**src/rtl/rr_port_arbiter_if.sv**
```systemverilog
// Request/grant bundle between the input ports and one output-port arbiter.
// master drives requests and ready; slave is the arbiter.
interface rr_port_arbiter_if #(
  parameter int NUM_REQ = 4,
  parameter int ADDR_W  = 3
);
  localparam int IDX_W = $clog2(NUM_REQ);

  logic [NUM_REQ-1:0]        req_valid_i;
  logic [NUM_REQ*ADDR_W-1:0] req_nexthop_addr_i;
  logic [NUM_REQ-1:0]        req_tail_i;
  logic                      out_ready_i;
  logic [NUM_REQ-1:0]        grant_o;
  logic [IDX_W-1:0]          grant_idx_o;
  logic                      grant_valid_o;
  logic                      xfer_o;
  logic [IDX_W-1:0]          rr_ptr_o;
  logic                      timeout_o;

  modport master (
    output req_valid_i,
    output req_nexthop_addr_i,
    output req_tail_i,
    output out_ready_i,
    input  grant_o,
    input  grant_idx_o,
    input  grant_valid_o,
    input  xfer_o,
    input  rr_ptr_o,
    input  timeout_o
  );

  modport slave (
    input  req_valid_i,
    input  req_nexthop_addr_i,
    input  req_tail_i,
    input  out_ready_i,
    output grant_o,
    output grant_idx_o,
    output grant_valid_o,
    output xfer_o,
    output rr_ptr_o,
    output timeout_o
  );
endinterface

```
**src/rtl/rr_port_arbiter.sv**
```systemverilog
// Round-robin wormhole arbiter for one router output port.
// Optional stall timeout: define RR_LOCK_TIMEOUT_EN.
module rr_port_arbiter #(
  parameter int                NUM_REQ     = 4,
  parameter int                ADDR_W      = 3,
  parameter logic [ADDR_W-1:0] PORT_ID     = 3'd1,
  parameter int                TIMEOUT_CYC = 16
) (
  input logic         clk,
  input logic         reset,
  rr_port_arbiter_if.slave bus
);
  localparam int IDX_W = $clog2(NUM_REQ);

  typedef enum logic {
    IDLE   = 1'b0,
    LOCKED = 1'b1
  } state_t;

  state_t               r_state, w_state_nxt;
  logic [NUM_REQ-1:0]   r_grant, w_grant_nxt;
  logic [IDX_W-1:0]     r_idx, w_idx_nxt;
  logic [IDX_W-1:0]     r_ptr, w_ptr_nxt;
  logic                 r_timeout, w_timeout_nxt;

  logic [NUM_REQ-1:0]   w_desire;
  logic                 w_xfer;
  logic                 w_release;
  logic                 w_force;
  logic [IDX_W-1:0]     w_ptr_rel;
  logic [IDX_W:0]       w_pick_idle;
  logic [IDX_W:0]       w_pick_rel;

  // Returns {found, index}: first set bit scanning upward from p with wrap.
  function automatic logic [IDX_W:0] pick(
    input logic [NUM_REQ-1:0] d,
    input logic [IDX_W-1:0]   p
  );
    logic             f;
    logic [IDX_W-1:0] idx;
    int               k;
    f   = 1'b0;
    idx = '0;
    for (int i = NUM_REQ - 1; i >= 0; i--) begin
      k = (int'(p) + i) % NUM_REQ;
      if (d[k]) begin
        f   = 1'b1;
        idx = IDX_W'(k);
      end
    end
    return {f, idx};
  endfunction

  always_comb begin
    for (int k = 0; k < NUM_REQ; k++) begin
      w_desire[k] = bus.req_valid_i[k] &
        (bus.req_nexthop_addr_i[k*ADDR_W +: ADDR_W] == PORT_ID);
    end
  end

  assign w_xfer = (r_state == LOCKED) &
                  bus.req_valid_i[r_idx] & bus.out_ready_i;

  assign w_ptr_rel = (r_idx == IDX_W'(NUM_REQ - 1)) ?
                     '0 : r_idx + 1'b1;

  assign w_pick_idle = pick(w_desire, r_ptr);
  assign w_pick_rel  = pick(w_desire & ~r_grant, w_ptr_rel);

  assign w_release = (w_xfer & bus.req_tail_i[r_idx]) | w_force;

`ifdef RR_LOCK_TIMEOUT_EN
  localparam int CNT_W = $clog2(TIMEOUT_CYC + 1);

  logic [CNT_W-1:0] r_cnt;

  assign w_force = (r_state == LOCKED) & ~w_xfer &
                   (r_cnt == CNT_W'(TIMEOUT_CYC - 1));

  // Counts only uninterrupted stall cycles of the current packet.
  always_ff @(posedge clk or negedge reset) begin
    if (!reset) begin
      r_cnt <= '0;
    end else if (r_state != LOCKED || w_xfer || w_release) begin
      r_cnt <= '0;
    end else begin
      r_cnt <= r_cnt + 1'b1;
    end
  end
`else
  assign w_force = 1'b0;
`endif

  always_comb begin
    w_state_nxt   = r_state;
    w_grant_nxt   = r_grant;
    w_idx_nxt     = r_idx;
    w_ptr_nxt     = r_ptr;
    w_timeout_nxt = 1'b0;
    unique case (r_state)
      IDLE: begin
        if (w_pick_idle[IDX_W]) begin
          w_state_nxt = LOCKED;
          w_idx_nxt   = w_pick_idle[IDX_W-1:0];
          w_grant_nxt = NUM_REQ'(1) << w_pick_idle[IDX_W-1:0];
        end
      end
      LOCKED: begin
        if (w_release) begin
          w_ptr_nxt     = w_ptr_rel;
          w_timeout_nxt = w_force;
          if (w_pick_rel[IDX_W]) begin
            w_idx_nxt   = w_pick_rel[IDX_W-1:0];
            w_grant_nxt = NUM_REQ'(1) << w_pick_rel[IDX_W-1:0];
          end else begin
            w_state_nxt = IDLE;
            w_idx_nxt   = '0;
            w_grant_nxt = '0;
          end
        end
      end
      default: begin
        w_state_nxt = IDLE;
      end
    endcase
  end

  always_ff @(posedge clk or negedge reset) begin
    if (!reset) begin
      r_state   <= IDLE;
      r_grant   <= '0;
      r_idx     <= '0;
      r_ptr     <= '0;
      r_timeout <= 1'b0;
    end else begin
      r_state   <= w_state_nxt;
      r_grant   <= w_grant_nxt;
      r_idx     <= w_idx_nxt;
      r_ptr     <= w_ptr_nxt;
      r_timeout <= w_timeout_nxt;
    end
  end

  assign bus.grant_o       = r_grant;
  assign bus.grant_idx_o   = r_idx;
  assign bus.grant_valid_o = (r_state == LOCKED);
  assign bus.xfer_o        = w_xfer;
  assign bus.rr_ptr_o      = r_ptr;
`ifdef RR_LOCK_TIMEOUT_EN
  assign bus.timeout_o     = r_timeout;
`else
  assign bus.timeout_o     = 1'b0;
`endif
endmodule

```
**src/flat_wrapper.sv**
```systemverilog
// flat-port wrapper written by rule: the top's interface ports become plain ports
module rr_port_arbiter_flat 
#(
  parameter int                NUM_REQ     = 4,
  parameter int                ADDR_W      = 3,
  parameter logic [ADDR_W-1:0] PORT_ID     = 3'd1,
  parameter int                TIMEOUT_CYC = 16
)
  (clk, reset, bus_req_valid_i, bus_req_nexthop_addr_i, bus_req_tail_i, bus_out_ready_i, bus_grant_o, bus_grant_idx_o, bus_grant_valid_o, bus_xfer_o, bus_rr_ptr_o, bus_timeout_o);
  rr_port_arbiter_if #(.NUM_REQ(NUM_REQ), .ADDR_W(ADDR_W)) bus_i ();
  input logic clk;
  input logic reset;
  input wire logic [$bits(bus_i.req_valid_i)-1:0] bus_req_valid_i;
  input wire logic [$bits(bus_i.req_nexthop_addr_i)-1:0] bus_req_nexthop_addr_i;
  input wire logic [$bits(bus_i.req_tail_i)-1:0] bus_req_tail_i;
  input wire logic [$bits(bus_i.out_ready_i)-1:0] bus_out_ready_i;
  output wire logic [$bits(bus_i.grant_o)-1:0] bus_grant_o;
  output wire logic [$bits(bus_i.grant_idx_o)-1:0] bus_grant_idx_o;
  output wire logic [$bits(bus_i.grant_valid_o)-1:0] bus_grant_valid_o;
  output wire logic [$bits(bus_i.xfer_o)-1:0] bus_xfer_o;
  output wire logic [$bits(bus_i.rr_ptr_o)-1:0] bus_rr_ptr_o;
  output wire logic [$bits(bus_i.timeout_o)-1:0] bus_timeout_o;
  assign bus_i.req_valid_i = bus_req_valid_i;
  assign bus_i.req_nexthop_addr_i = bus_req_nexthop_addr_i;
  assign bus_i.req_tail_i = bus_req_tail_i;
  assign bus_i.out_ready_i = bus_out_ready_i;
  assign bus_grant_o = bus_i.grant_o;
  assign bus_grant_idx_o = bus_i.grant_idx_o;
  assign bus_grant_valid_o = bus_i.grant_valid_o;
  assign bus_xfer_o = bus_i.xfer_o;
  assign bus_rr_ptr_o = bus_i.rr_ptr_o;
  assign bus_timeout_o = bus_i.timeout_o;
  rr_port_arbiter #(.NUM_REQ(NUM_REQ), .ADDR_W(ADDR_W), .PORT_ID(PORT_ID), .TIMEOUT_CYC(TIMEOUT_CYC)) u_core (.clk(clk), .reset(reset), .bus(bus_i));
endmodule
```
**config.mk**
```make
export PLATFORM = asap7
export DESIGN_NAME = rr_port_arbiter_flat
export DESIGN_NICKNAME = d
export VERILOG_FILES = /design/src/rtl/rr_port_arbiter_if.sv /design/src/rtl/rr_port_arbiter.sv /design/src/flat_wrapper.sv
export SDC_FILE = /design/constraint.sdc
export NUM_CORES = 1
export LEC_CHECK = 0
export ABC_AREA = 1
export BUFFER_PORTS_ARGS = -buffer_cell BUFx4_ASAP7_75t_R
export CAP_MARGIN = 20
export CORE_MARGIN = 2
export CORE_UTILIZATION = 52
export CORNER = BC
export CTS_CLUSTER_SIZE = 8
export DETAILED_ROUTE_END_ITERATION = 10
export GPL_TIMING_DRIVEN = 0
export PLACE_DENSITY = 0.88
export RECOVER_POWER = 50
export SLEW_MARGIN = 20
export SYNTH_ARGS = -nofsm -noshare
export SYNTH_HDL_FRONTEND = slang
export SYNTH_SLANG_ARGS = --single-unit
```
**constraint.sdc**
```tcl
# times in ps, capacitances in fF
create_clock -name clk -period 210 [get_ports clk]
set_input_delay 21 -clock clk [delete_from_list [all_inputs] [get_ports clk]]
set_output_delay 21 -clock clk [all_outputs]
set_load 5 [all_outputs]
```
### After elaboration in Yosys (flattened, before gate mapping)

Cells that the tools add are included.

| word-level totals | value |
|---|---|
| register bits after elaboration | 9 |
| input port bits | 23 |
| output and inout port bits | 11 |
| logic and storage cells | 108 |

| cells by class | value |
|---|---|
| $add $sub $neg | 7 |
| $lt $le $gt $ge | 9 |
| equal/unequal tests | 7 |
| shift-type cells | 2 |
| mux-type cells | 55 |
| bitwise operators | 16 |
| reductions and logical operators | 8 |

Operator list:

| operator | count |
|---|---|
| 1-bit two-way mux | 27 |
| 3-bit by 4-bit less-than comparator with 1-bit output (second input constant) | 6 |
| 2-bit two-way mux | 12 |
| 1-bit binary-select mux with 2-bit select | 10 |
| 3-bit by 1-bit == test with 1-bit output (second input constant) | 4 |
| 4-bit two-way mux | 3 |
| 2-bit OR reduction | 6 |
| 2-bit by 3-bit less-than comparator with 1-bit output (second input constant) | 3 |
| 2-bit adder (second input constant) | 4 |
| 4-bit case mux with 2 select lines | 1 |
| 1-bit by 2-bit << shifter with 4-bit output (first input constant) | 2 |
| 1-bit AND | 7 |
| 2-bit by 1-bit adder with 2-bit output (second input constant) | 3 |
| 1-bit AND (first input constant) | 6 |
| 4-bit AND | 1 |
| 4-bit inverter | 1 |
| 2-bit case mux with 2 select lines | 1 |
| 2-bit AND reduction | 2 |
| 2-bit == test (second input constant) | 1 |
| 2-bit by 1-bit inequality test with 1-bit output (second input constant) | 1 |
| 2-bit inequality test (second input constant) | 1 |
| 1-bit case mux with 2 select lines | 1 |
| 1-bit inverter | 1 |

### Longest topological paths before layout

Gate-level depths: netlist of the first run.

| depth | value |
|---|---|
| depth in word-level cells | 16 |
| depth in mapped cells | 13 |

### Least setup slack after synthesis of the first run

No wires, ideal clock.

| timing | value |
|---|---|
| path type | flip-flop to flip-flop |
| start point | register u_core.r_grant[1], in the netlist u_core.bus.grant_o[1] |
| end point | register u_core.r_grant[3], in the netlist u_core.bus.grant_o[3] |
| setup time | 15.0 ps |
| data arrival time | 201.8 ps |
| required time | 195.0 ps |
| path slack | -6.8 ps |
| stages on the path, launching flop included | 10 |
| buffers on the path | 0 |
| cells stage by stage | DFFASRHQNx1 > INVx1 > NOR3x1 > OAI21x1 > NAND3x1 > NOR3x1 > NOR2x1 > INVx1 > NAND2x1 > AOI21x1 |

| on the way | value |
|---|---|
| word-level cells in the longest chain between the ends | 13 |

Ends and longest elaborated chain:

| element | line | RTL |
|---|---|---|
| start, declared | rr_port_arbiter.sv:21 | `logic [NUM_REQ-1:0] r_grant, w_grant_nxt;` |
| start signal, assigned | rr_port_arbiter.sv:137 | `r_grant <= w_grant_nxt;` |
| 4-bit inverter * | rr_port_arbiter.sv:68 | `assign w_pick_rel = pick(w_desire & ~r_grant, w_ptr_rel);` |
| 4-bit AND * | rr_port_arbiter.sv:68 |  |
| 1-bit binary-select mux with 2-bit select | rr_port_arbiter.sv:46 | `if (d[k]) begin` |
| 1-bit two-way mux (implied by the code) (2 in a row) | rr_port_arbiter.sv:46 |  |
| 2-bit two-way mux (4 in a row) | rr_port_arbiter.sv:46 |  |
| 1-bit by 2-bit << shifter with 4-bit output | rr_port_arbiter.sv:114 | `w_grant_nxt = NUM_REQ'(1) << w_pick_rel[IDX_W-1:0];` |
| 4-bit two-way mux * | rr_port_arbiter.sv:112 | `if (w_pick_rel[IDX_W]) begin` |
| 4-bit two-way mux * | rr_port_arbiter.sv:109 | `if (w_release) begin` |
| 4-bit case mux with 2 select lines * | rr_port_arbiter.sv:100 | `unique case (r_state)` |

Every way passes the cells marked *; elsewhere a longest branch is shown, timed or not. The select of a mux whose other input is x is not followed.
A chain may end at the register's enable or synchronous reset.

### Worst setup path in the final report of the first run

| timing | value |
|---|---|
| start point | register u_core.r_idx[0], in the netlist u_core.bus.grant_idx_o[0] |
| end point | register u_core.r_grant[2], in the netlist u_core.bus.grant_o[2] |

| on the way | value |
|---|---|
| word-level cells in the longest chain between the ends | 14 |

Ends and longest elaborated chain:

| element | line | RTL |
|---|---|---|
| start, declared | rr_port_arbiter.sv:22 | `logic [IDX_W-1:0] r_idx, w_idx_nxt;` |
| start signal, assigned | rr_port_arbiter.sv:138 | `r_idx <= w_idx_nxt;` |
| 2-bit by 1-bit adder with 2-bit output / 2-bit == test (equally long branches) | rr_port_arbiter.sv:65, rr_port_arbiter.sv:64 |  |
| 2-bit two-way mux | rr_port_arbiter.sv:64 | `assign w_ptr_rel = (r_idx == IDX_W'(NUM_REQ - 1)) ?` |
| 2-bit adder | rr_port_arbiter.sv:45 | `k = (int'(p) + i) % NUM_REQ;` |
| 1-bit binary-select mux with 2-bit select | rr_port_arbiter.sv:46 |  |
| 1-bit two-way mux (implied by the code) (2 in a row) | rr_port_arbiter.sv:46 |  |
| 2-bit two-way mux (4 in a row) | rr_port_arbiter.sv:46 |  |
| 1-bit by 2-bit << shifter with 4-bit output | rr_port_arbiter.sv:114 |  |
| 4-bit two-way mux | rr_port_arbiter.sv:112 |  |
| 4-bit two-way mux | rr_port_arbiter.sv:109 |  |
| 4-bit case mux with 2 select lines | rr_port_arbiter.sv:100 |  |

Several ways; a longest one is shown, not always the timed one. The select of a mux whose other input is x is not followed.

==> summary.md, run 1 <==
| Metric | Value |
|---|---|
| Wire per inst | `1.68 um` |
| Rel. slew slack | `85.0%` |
| Xor/xnor share of the synthesized area | `1.36%` |
| Peak VDD IR | `9.44 mV` |
| Dpl cell area | `28.7 um2` |
| Worst hold-check path type | `in2async` |
| Register area | `3.41 um2` |
| Clock Root Buffer | `BUFx2` |
| Wire length on M3 | `260 um` |
| GP Congestion | `0.539` |
| Aggregate global-route resource usage | `5.70%` |
| Simple-gate share of the synthesized area | `44.5%` |
| Worst skew pair latency | `29 ps` |
| Worst Path Required | `226 ps` |
| Vias per cell | `6.08` |
| Peak Freq | `4450 MHz` |
| Post-layout util | `71.9%` |
| DR DRC count | `0` |
| Yosys top cell by area | `NAND2x1` |
| Total wire length | `535 um` |
| CTS Sinks | `9` |
| Synth unique cells | `32` |
| Vias | `1941` |
| Compound-cell area share of the yosys netlist | `27.4%` |
| Finished Layout Cells | `319` |
| CP Max Fanout | `10` |
| Die extent in x | `10.7 um` |
| WL M4 | `48 um` |
| Share of the yosys chip area belonging to registers | `14.4%` |
| Adder-cell area share of the yosys netlist | `0%` |
| Violated checks | `setup timing` |
| Most frequent cell after synthesis | `NAND2x1` |
| # IOs | `34` |
| Cts bufs inserted | `3` |
| Area delta synth->final | `30.7%` |
| # diodes | `0` |
| Dpl ws | `-18.0 ps` |
| Initial Util | `55.0%` |
| Pwr dens | `49000 mW/mm2` |
| Final slew viol count | `0` |
| Nets | `295` |
| CP Launch Type | `flip-flop` |
| WHS | `10.7 ps` |
| Setup TNS | `-78.1 ps` |
| Tot Pwr | `1.52 mW` |
| Kind of critical path | `reg2reg` |
| Total placed cells including tap cells | `299` |
| Async set or reset register ratio after synthesis | `100%` |
| Die area | `115 um2` |
| Number of port buffers | `32` |
| Final instance area | `30.9 um2` |
| Area of the multi-input gates | `17.6 um2` |
| Share of cells above drive strength 1 | `38.7%` |
| Largest net degree at the start of global routing | `11` |
| CTS Buffer Depth | `2` |
| Drt pass-1 iters | `2` |
| First-pass GRT wire length | `852 um` |
| CTS tree | `done` |
| Routed Antenna Nets | `0` |
| Avg Cell Area, Syn | `0.112 um2` |
| Row count | `24` |
| DRT M2 WL | `217 um` |
| Critical Path AT | `241 ps` |
| Fin worst setup slack | `-14.8 ps` |
| Leakage | `20.6 nW` |
| Synth Instances | `211` |
| Final period utilization | `107%` |
| Largest family of logic cells by synthesized area | `simple AND/OR/NAND/NOR gates` |
| # setup viols final | `7` |
| Endpoint class of the critical path | `flip-flop` |
| Fillers | `229` |
| YS warnings | `1` |
| Post-detail-place hpwl | `414 um` |
| Worst slew pin tran | `48.1 ps` |
| Synth top area cells | `NAND2x1, DFFASRHQNx1, AOI21x1, NOR2x1, OAI21x1` |
| Drt first-iter violations | `11` |
| Mapped cell area | `23.7 um2` |
| Unrepaired setup endpoints after global routing | `true` |
| #FFs+latches synth | `9` |
| GRT overflow | `0` |
| Number of global-route vias before repair | `1827` |
| Top cell type's share of synthesized area | `14.8%` |
| Core ar. | `43.0 um2` |
| Tmin final | `225 ps` |
| Clock slew at reported path FFs | `14 ps` |
| # H-tree levels | `1` |
| Top FF cell, synth | `DFFASRHQNx1` |
| Status | `complete, but fails checks` |
| Fin. Hold Viols | `0` |
| Die H | `10.7 um` |
| Max Cap Viol | `0` |
| Top post-synthesis cells by count | `NAND2x1, NOR2x1, AOI21x1` |
| Final Skew | `1.44 ps` |
## metal layers
layer / part of all wire (%) / global-route usage, %
M2: 41 / 13.3
M3: 49 / 11.8
M4: 9.0 / 1.28
M5: 1.5 / 0.916
M6: 0 / 0
M7: 0 / 0
## cells by family (layout without fill, tap and decap cells)
| family | after synthesis | after routing |
|---|---|---|
| buf+inv | 39 | 91 |
| other cells | 2 | 10 |
| simple gates | 102 | 102 |
| xor+xnor | 2 | 2 |
| flops | 9 | 9 |
| compound gates | 57 | 57 |
## area by class of cell
type | count | area share (%)
Clock buffer | 4 | 1.46
Buffer | 8 | 3.77
Inverter | 31 | 5.56
Sequential cell | 9 | 11.0
Multi-Input combinational cell | 161 | 56.8
Tap cell | 48 | 4.52
Timing Repair Buffer | 48 | 15.5
Tie cell | 10 | 1.41
## layout by cell type, fill, tap and decap left out, drive strengths merged, types with 9 or more instances in the layout
cell type   n
DFFASRHQN   9
TIEHI       9
NOR2       29
INV        31
BUF        60
AOI21      25
NAND3       9
NAND2      44
AND2       13
OAI21      17
## state kept, by name, summed over array words and instances, names as in the netlist
register / cells
u_core.bus.rr_ptr_o: 2
u_core.bus.grant_valid_o: 1
u_core.bus.grant_idx_o: 2
u_core.bus.grant_o: 4
## power by group
part           switching [mW]  total, mW  internal (mW)
clock network          0.0254     0.0764         0.0510
logic                   0.738       1.28          0.540
registers              0.0465      0.163          0.117
## worst max-delay path, cell delays in order (launching register included)
cell and delay (ps):
DFFASRHQNx1 60, INVx3 19, OA21x2 20, OA21x2 19
NOR2x2 8, INVx3 7, NAND3x2 8, NOR2x2 11
NOR2x2 13, BUFx12f 17, AND2x4 15, AOI21x1 8
## repair_timing
action                                 in CTS  in global routing
setup buffers                               9                  4
endpoints found under the hold margin       9                  0
setup endpoints to repair                   7                  9
hold buffers                                3                  0
resized for setup                           4                  2
pin swaps                                  11                 12
cloned                                      0                  0
## path summary, 6_finish.rpt
kind,startpoint,end,slack (ps),cells past startpoint
worst max-delay path,u_core.bus.grant_idx_o[0],u_core.bus.grant_o[2],-15,11
worst min-delay path,reset,u_core.bus.grant_idx_o[1],11,3
worst max register to register,u_core.bus.grant_idx_o[0],u_core.bus.grant_o[2],-15,11
worst min register to register,u_core.bus.grant_o[0],u_core.bus.grant_o[0],63,2
max in group asynchronous,reset,u_core.bus.grant_o[1],168,4
min in group clk,bus_out_ready_i,u_core.bus.rr_ptr_o[1],48,6
(Power assumes the default switching activity.)
==> inputs of run 2 (changes only) <==
MAX_ROUTING_LAYER = M5   (was default)
==> run 2 against run 1 <==
The flow still finishes with violations (setup timing); critical path depth unchanged; highest routed layer unchanged; routed wire length shrank 0.37%; clock power hardly changed; clock-buffer cell count unchanged; total power shrank 0.14%; sequential power about the same; utilization unchanged; fmax is 0.17% higher; register-to-register slack barely moved.
==> summary.md, run 2 (synthesized netlist as in run 1, its figures left out) <==
| Metric | Value |
|---|---|
| Peak VDD IR | `9.44 mV (about the same)` |
| Sw Pwr | `0.807 mW (-0.27%)` |
| Critical Path AT | `241 ps (about the same)` |
| Number of port buffers | `32 (unchanged)` |
| CP Launch Type | `flip-flop` |
| Area delta synth->final | `30.7% (unchanged)` |
| CTS tree | `done` |
| Max Cap Viol | `0 (unchanged)` |
| Most common cell after layout, fill and taps aside | `NAND2x1` |
| Switching Share | `53.3% (-0.069 points)` |
| WHS | `10.6 ps (-0.0858 ps)` |
| First-pass GRT wire length | `852 um (unchanged)` |
| Pwr dens | `49000 mW/mm2 (-0.14%)` |
| Post-detail-place hpwl | `414 um (unchanged)` |
| Leakage | `20.6 nW (unchanged)` |
| Int Pwr | `0.708 mW (about the same)` |
| Cts bufs inserted | `3 (unchanged)` |
| Worst skew pair latency | `29 ps (about the same)` |
| Drt pass-1 iters | `2 (unchanged)` |
| Gate power share | `84.2% (about the same)` |
| Wire per inst | `1.67 um (-0.37%)` |
| Sequential power share | `10.8% (about the same)` |
| # diodes | `0 (unchanged)` |
| CTS Buffer Depth | `2 (unchanged)` |
| Share of cells above drive strength 1 | `38.7% (unchanged)` |
| Largest net degree at the start of global routing | `11 (unchanged)` |
| Endpoint class of the critical path | `flip-flop` |
| Worst hold-check path type | `in2async` |
| Drt first-iter violations | `14 (+3)` |
| Vias per cell | `5.97 (-1.8%)` |
| Dpl ws | `-18.2 ps (-0.125 ps)` |
| Unrepaired setup endpoints after global routing | `true` |
| Tot Pwr | `1.51 mW (-0.14%)` |
| Row count | `24 (unchanged)` |
| Max reg flops | `4 (unchanged)` |
| CTS Sinks | `9 (unchanged)` |
| Die H | `10.7 um (unchanged)` |
| Most frequent cells in the layout | `NAND2x1, BUFx4, NOR2x1, AOI21x1, INVx1` |
| Finished Layout Cells | `319 (unchanged)` |
| Setup TNS | `-76.4 ps (+1.72 ps)` |
| Worst slew pin tran | `48.4 ps (+0.286 ps)` |
| Status | `complete, but fails checks` |
| Fin worst setup slack | `-14.4 ps (+0.392 ps)` |
| Fin. Hold Viols | `0 (unchanged)` |
| Final instance area | `30.9 um2 (unchanged)` |
| Total wire length | `533 um (-0.37%)` |
| GRT overflow | `0 (unchanged)` |
| GP Congestion | `0.608 (+13%)` |
| Aggregate global-route resource usage | `7.43% (+1.7 points)` |
| Final Skew | `1.45 ps (+0.00762 ps)` |
| Clock Root Buffer | `BUFx2` |
| # IOs | `34 (unchanged)` |
| Tmin final | `224 ps (-0.392 ps)` |
| Core ar. | `43.0 um2 (unchanged)` |
| Final slew viol count | `0 (unchanged)` |
| Dpl cell area | `28.7 um2 (unchanged)` |
| Number of global-route vias before repair | `1822 (-0.27%)` |
| Peak Freq | `4460 MHz (+0.17%)` |
| Kind of critical path | `reg2reg` |
| Die area | `115 um2 (unchanged)` |
| R2R Setup Slk | `-14 ps (about the same)` |
| Vias | `1906 (-1.8%)` |
| Total placed cells including tap cells | `299 (unchanged)` |
| Initial Util | `55.0% (unchanged)` |
| Die extent in x | `10.7 um (unchanged)` |
| # setup viols final | `7 (unchanged)` |
| Rel. slew slack | `84.9% (-0.089 points)` |
| Final period utilization | `107% (-0.19 points)` |
| # H-tree levels | `1 (unchanged)` |
| Post-layout util | `71.9% (unchanged)` |
| Worst Path Required | `226 ps (about the same)` |
| CP Max Fanout | `10 (unchanged)` |
| Clk pwr share | `5.0% (about the same)` |
| DR DRC count | `0 (unchanged)` |
| Nets | `295 (unchanged)` |
| Routed Antenna Nets | `0 (unchanged)` |
| Violated checks | `setup timing` |
| Clock slew at reported path FFs | `14 ps (about the same)` |
==> run 2: routing by layer <==
metal	routed length, um	track usage [%]	up-vias	share of wire (%)
M6	0	-	0	0
M4	53	1.32	11	9.9
M7	0	-	-	0
M1	-	-	775	-
M3	255	11.7	115	48
M5	12	1.17	0	2.3
M2	212	13.3	1005	40
==> run 2: final timing paths <==
check                                                from  depth (start not counted)                         to
worst max-delay path            u_core.bus.grant_idx_o[0]                         11      u_core.bus.grant_o[2]
worst min-delay path                                reset                          3  u_core.bus.grant_idx_o[1]
worst max register to register  u_core.bus.grant_idx_o[0]                         11      u_core.bus.grant_o[2]
worst min register to register      u_core.bus.grant_o[0]                          2      u_core.bus.grant_o[0]
max in group asynchronous                           reset                          4      u_core.bus.grant_o[1]
min in group clk                          bus_out_ready_i                          6     u_core.bus.rr_ptr_o[1]
==> run 2: repair_timing <==
action                                 4_1_cts  5_1_grt
endpoints found under the hold margin        9        0
setup endpoints to repair                    7        9
resized for setup                            4        2
pin swaps                                   11       12
setup buffers                                9        4
hold buffers                                 3        0
==> run 2: final cells by class <==
type                       instances  area (um2)
inverter                          31        1.72
fill                             229        12.1
sequential                         9        3.41
buffer                             8        1.17
clock buffer                       4       0.452
tie                               10       0.437
tap                               48        1.40
multi-input combinational        161        17.6
timing repair buffer              48        4.78
==> run 2: power by group through the flow <==
stage          clock [mW]  sequential (mW)  combinational (mW)
2_1_floorplan           0            0.157               0.996
6_report           0.0764            0.164                1.27
3_3_place_gp            0            0.163                1.14
4_1_cts            0.0774            0.161                1.24
3_5_place_dp            0            0.163                1.15
5_1_grt            0.0798            0.166                1.32
==> run 2: critical path: stages, from the launching register on <==
cell	delay [ps]
DFFASRHQNx1	60
INVx3	19
OA21x2	20
OA21x2	19
NOR2x2	8
INVx3	7
NAND3x2	8
NOR2x2	11
NOR2x2	13
BUFx12f	17
AND2x4	15
AOI21x1	8
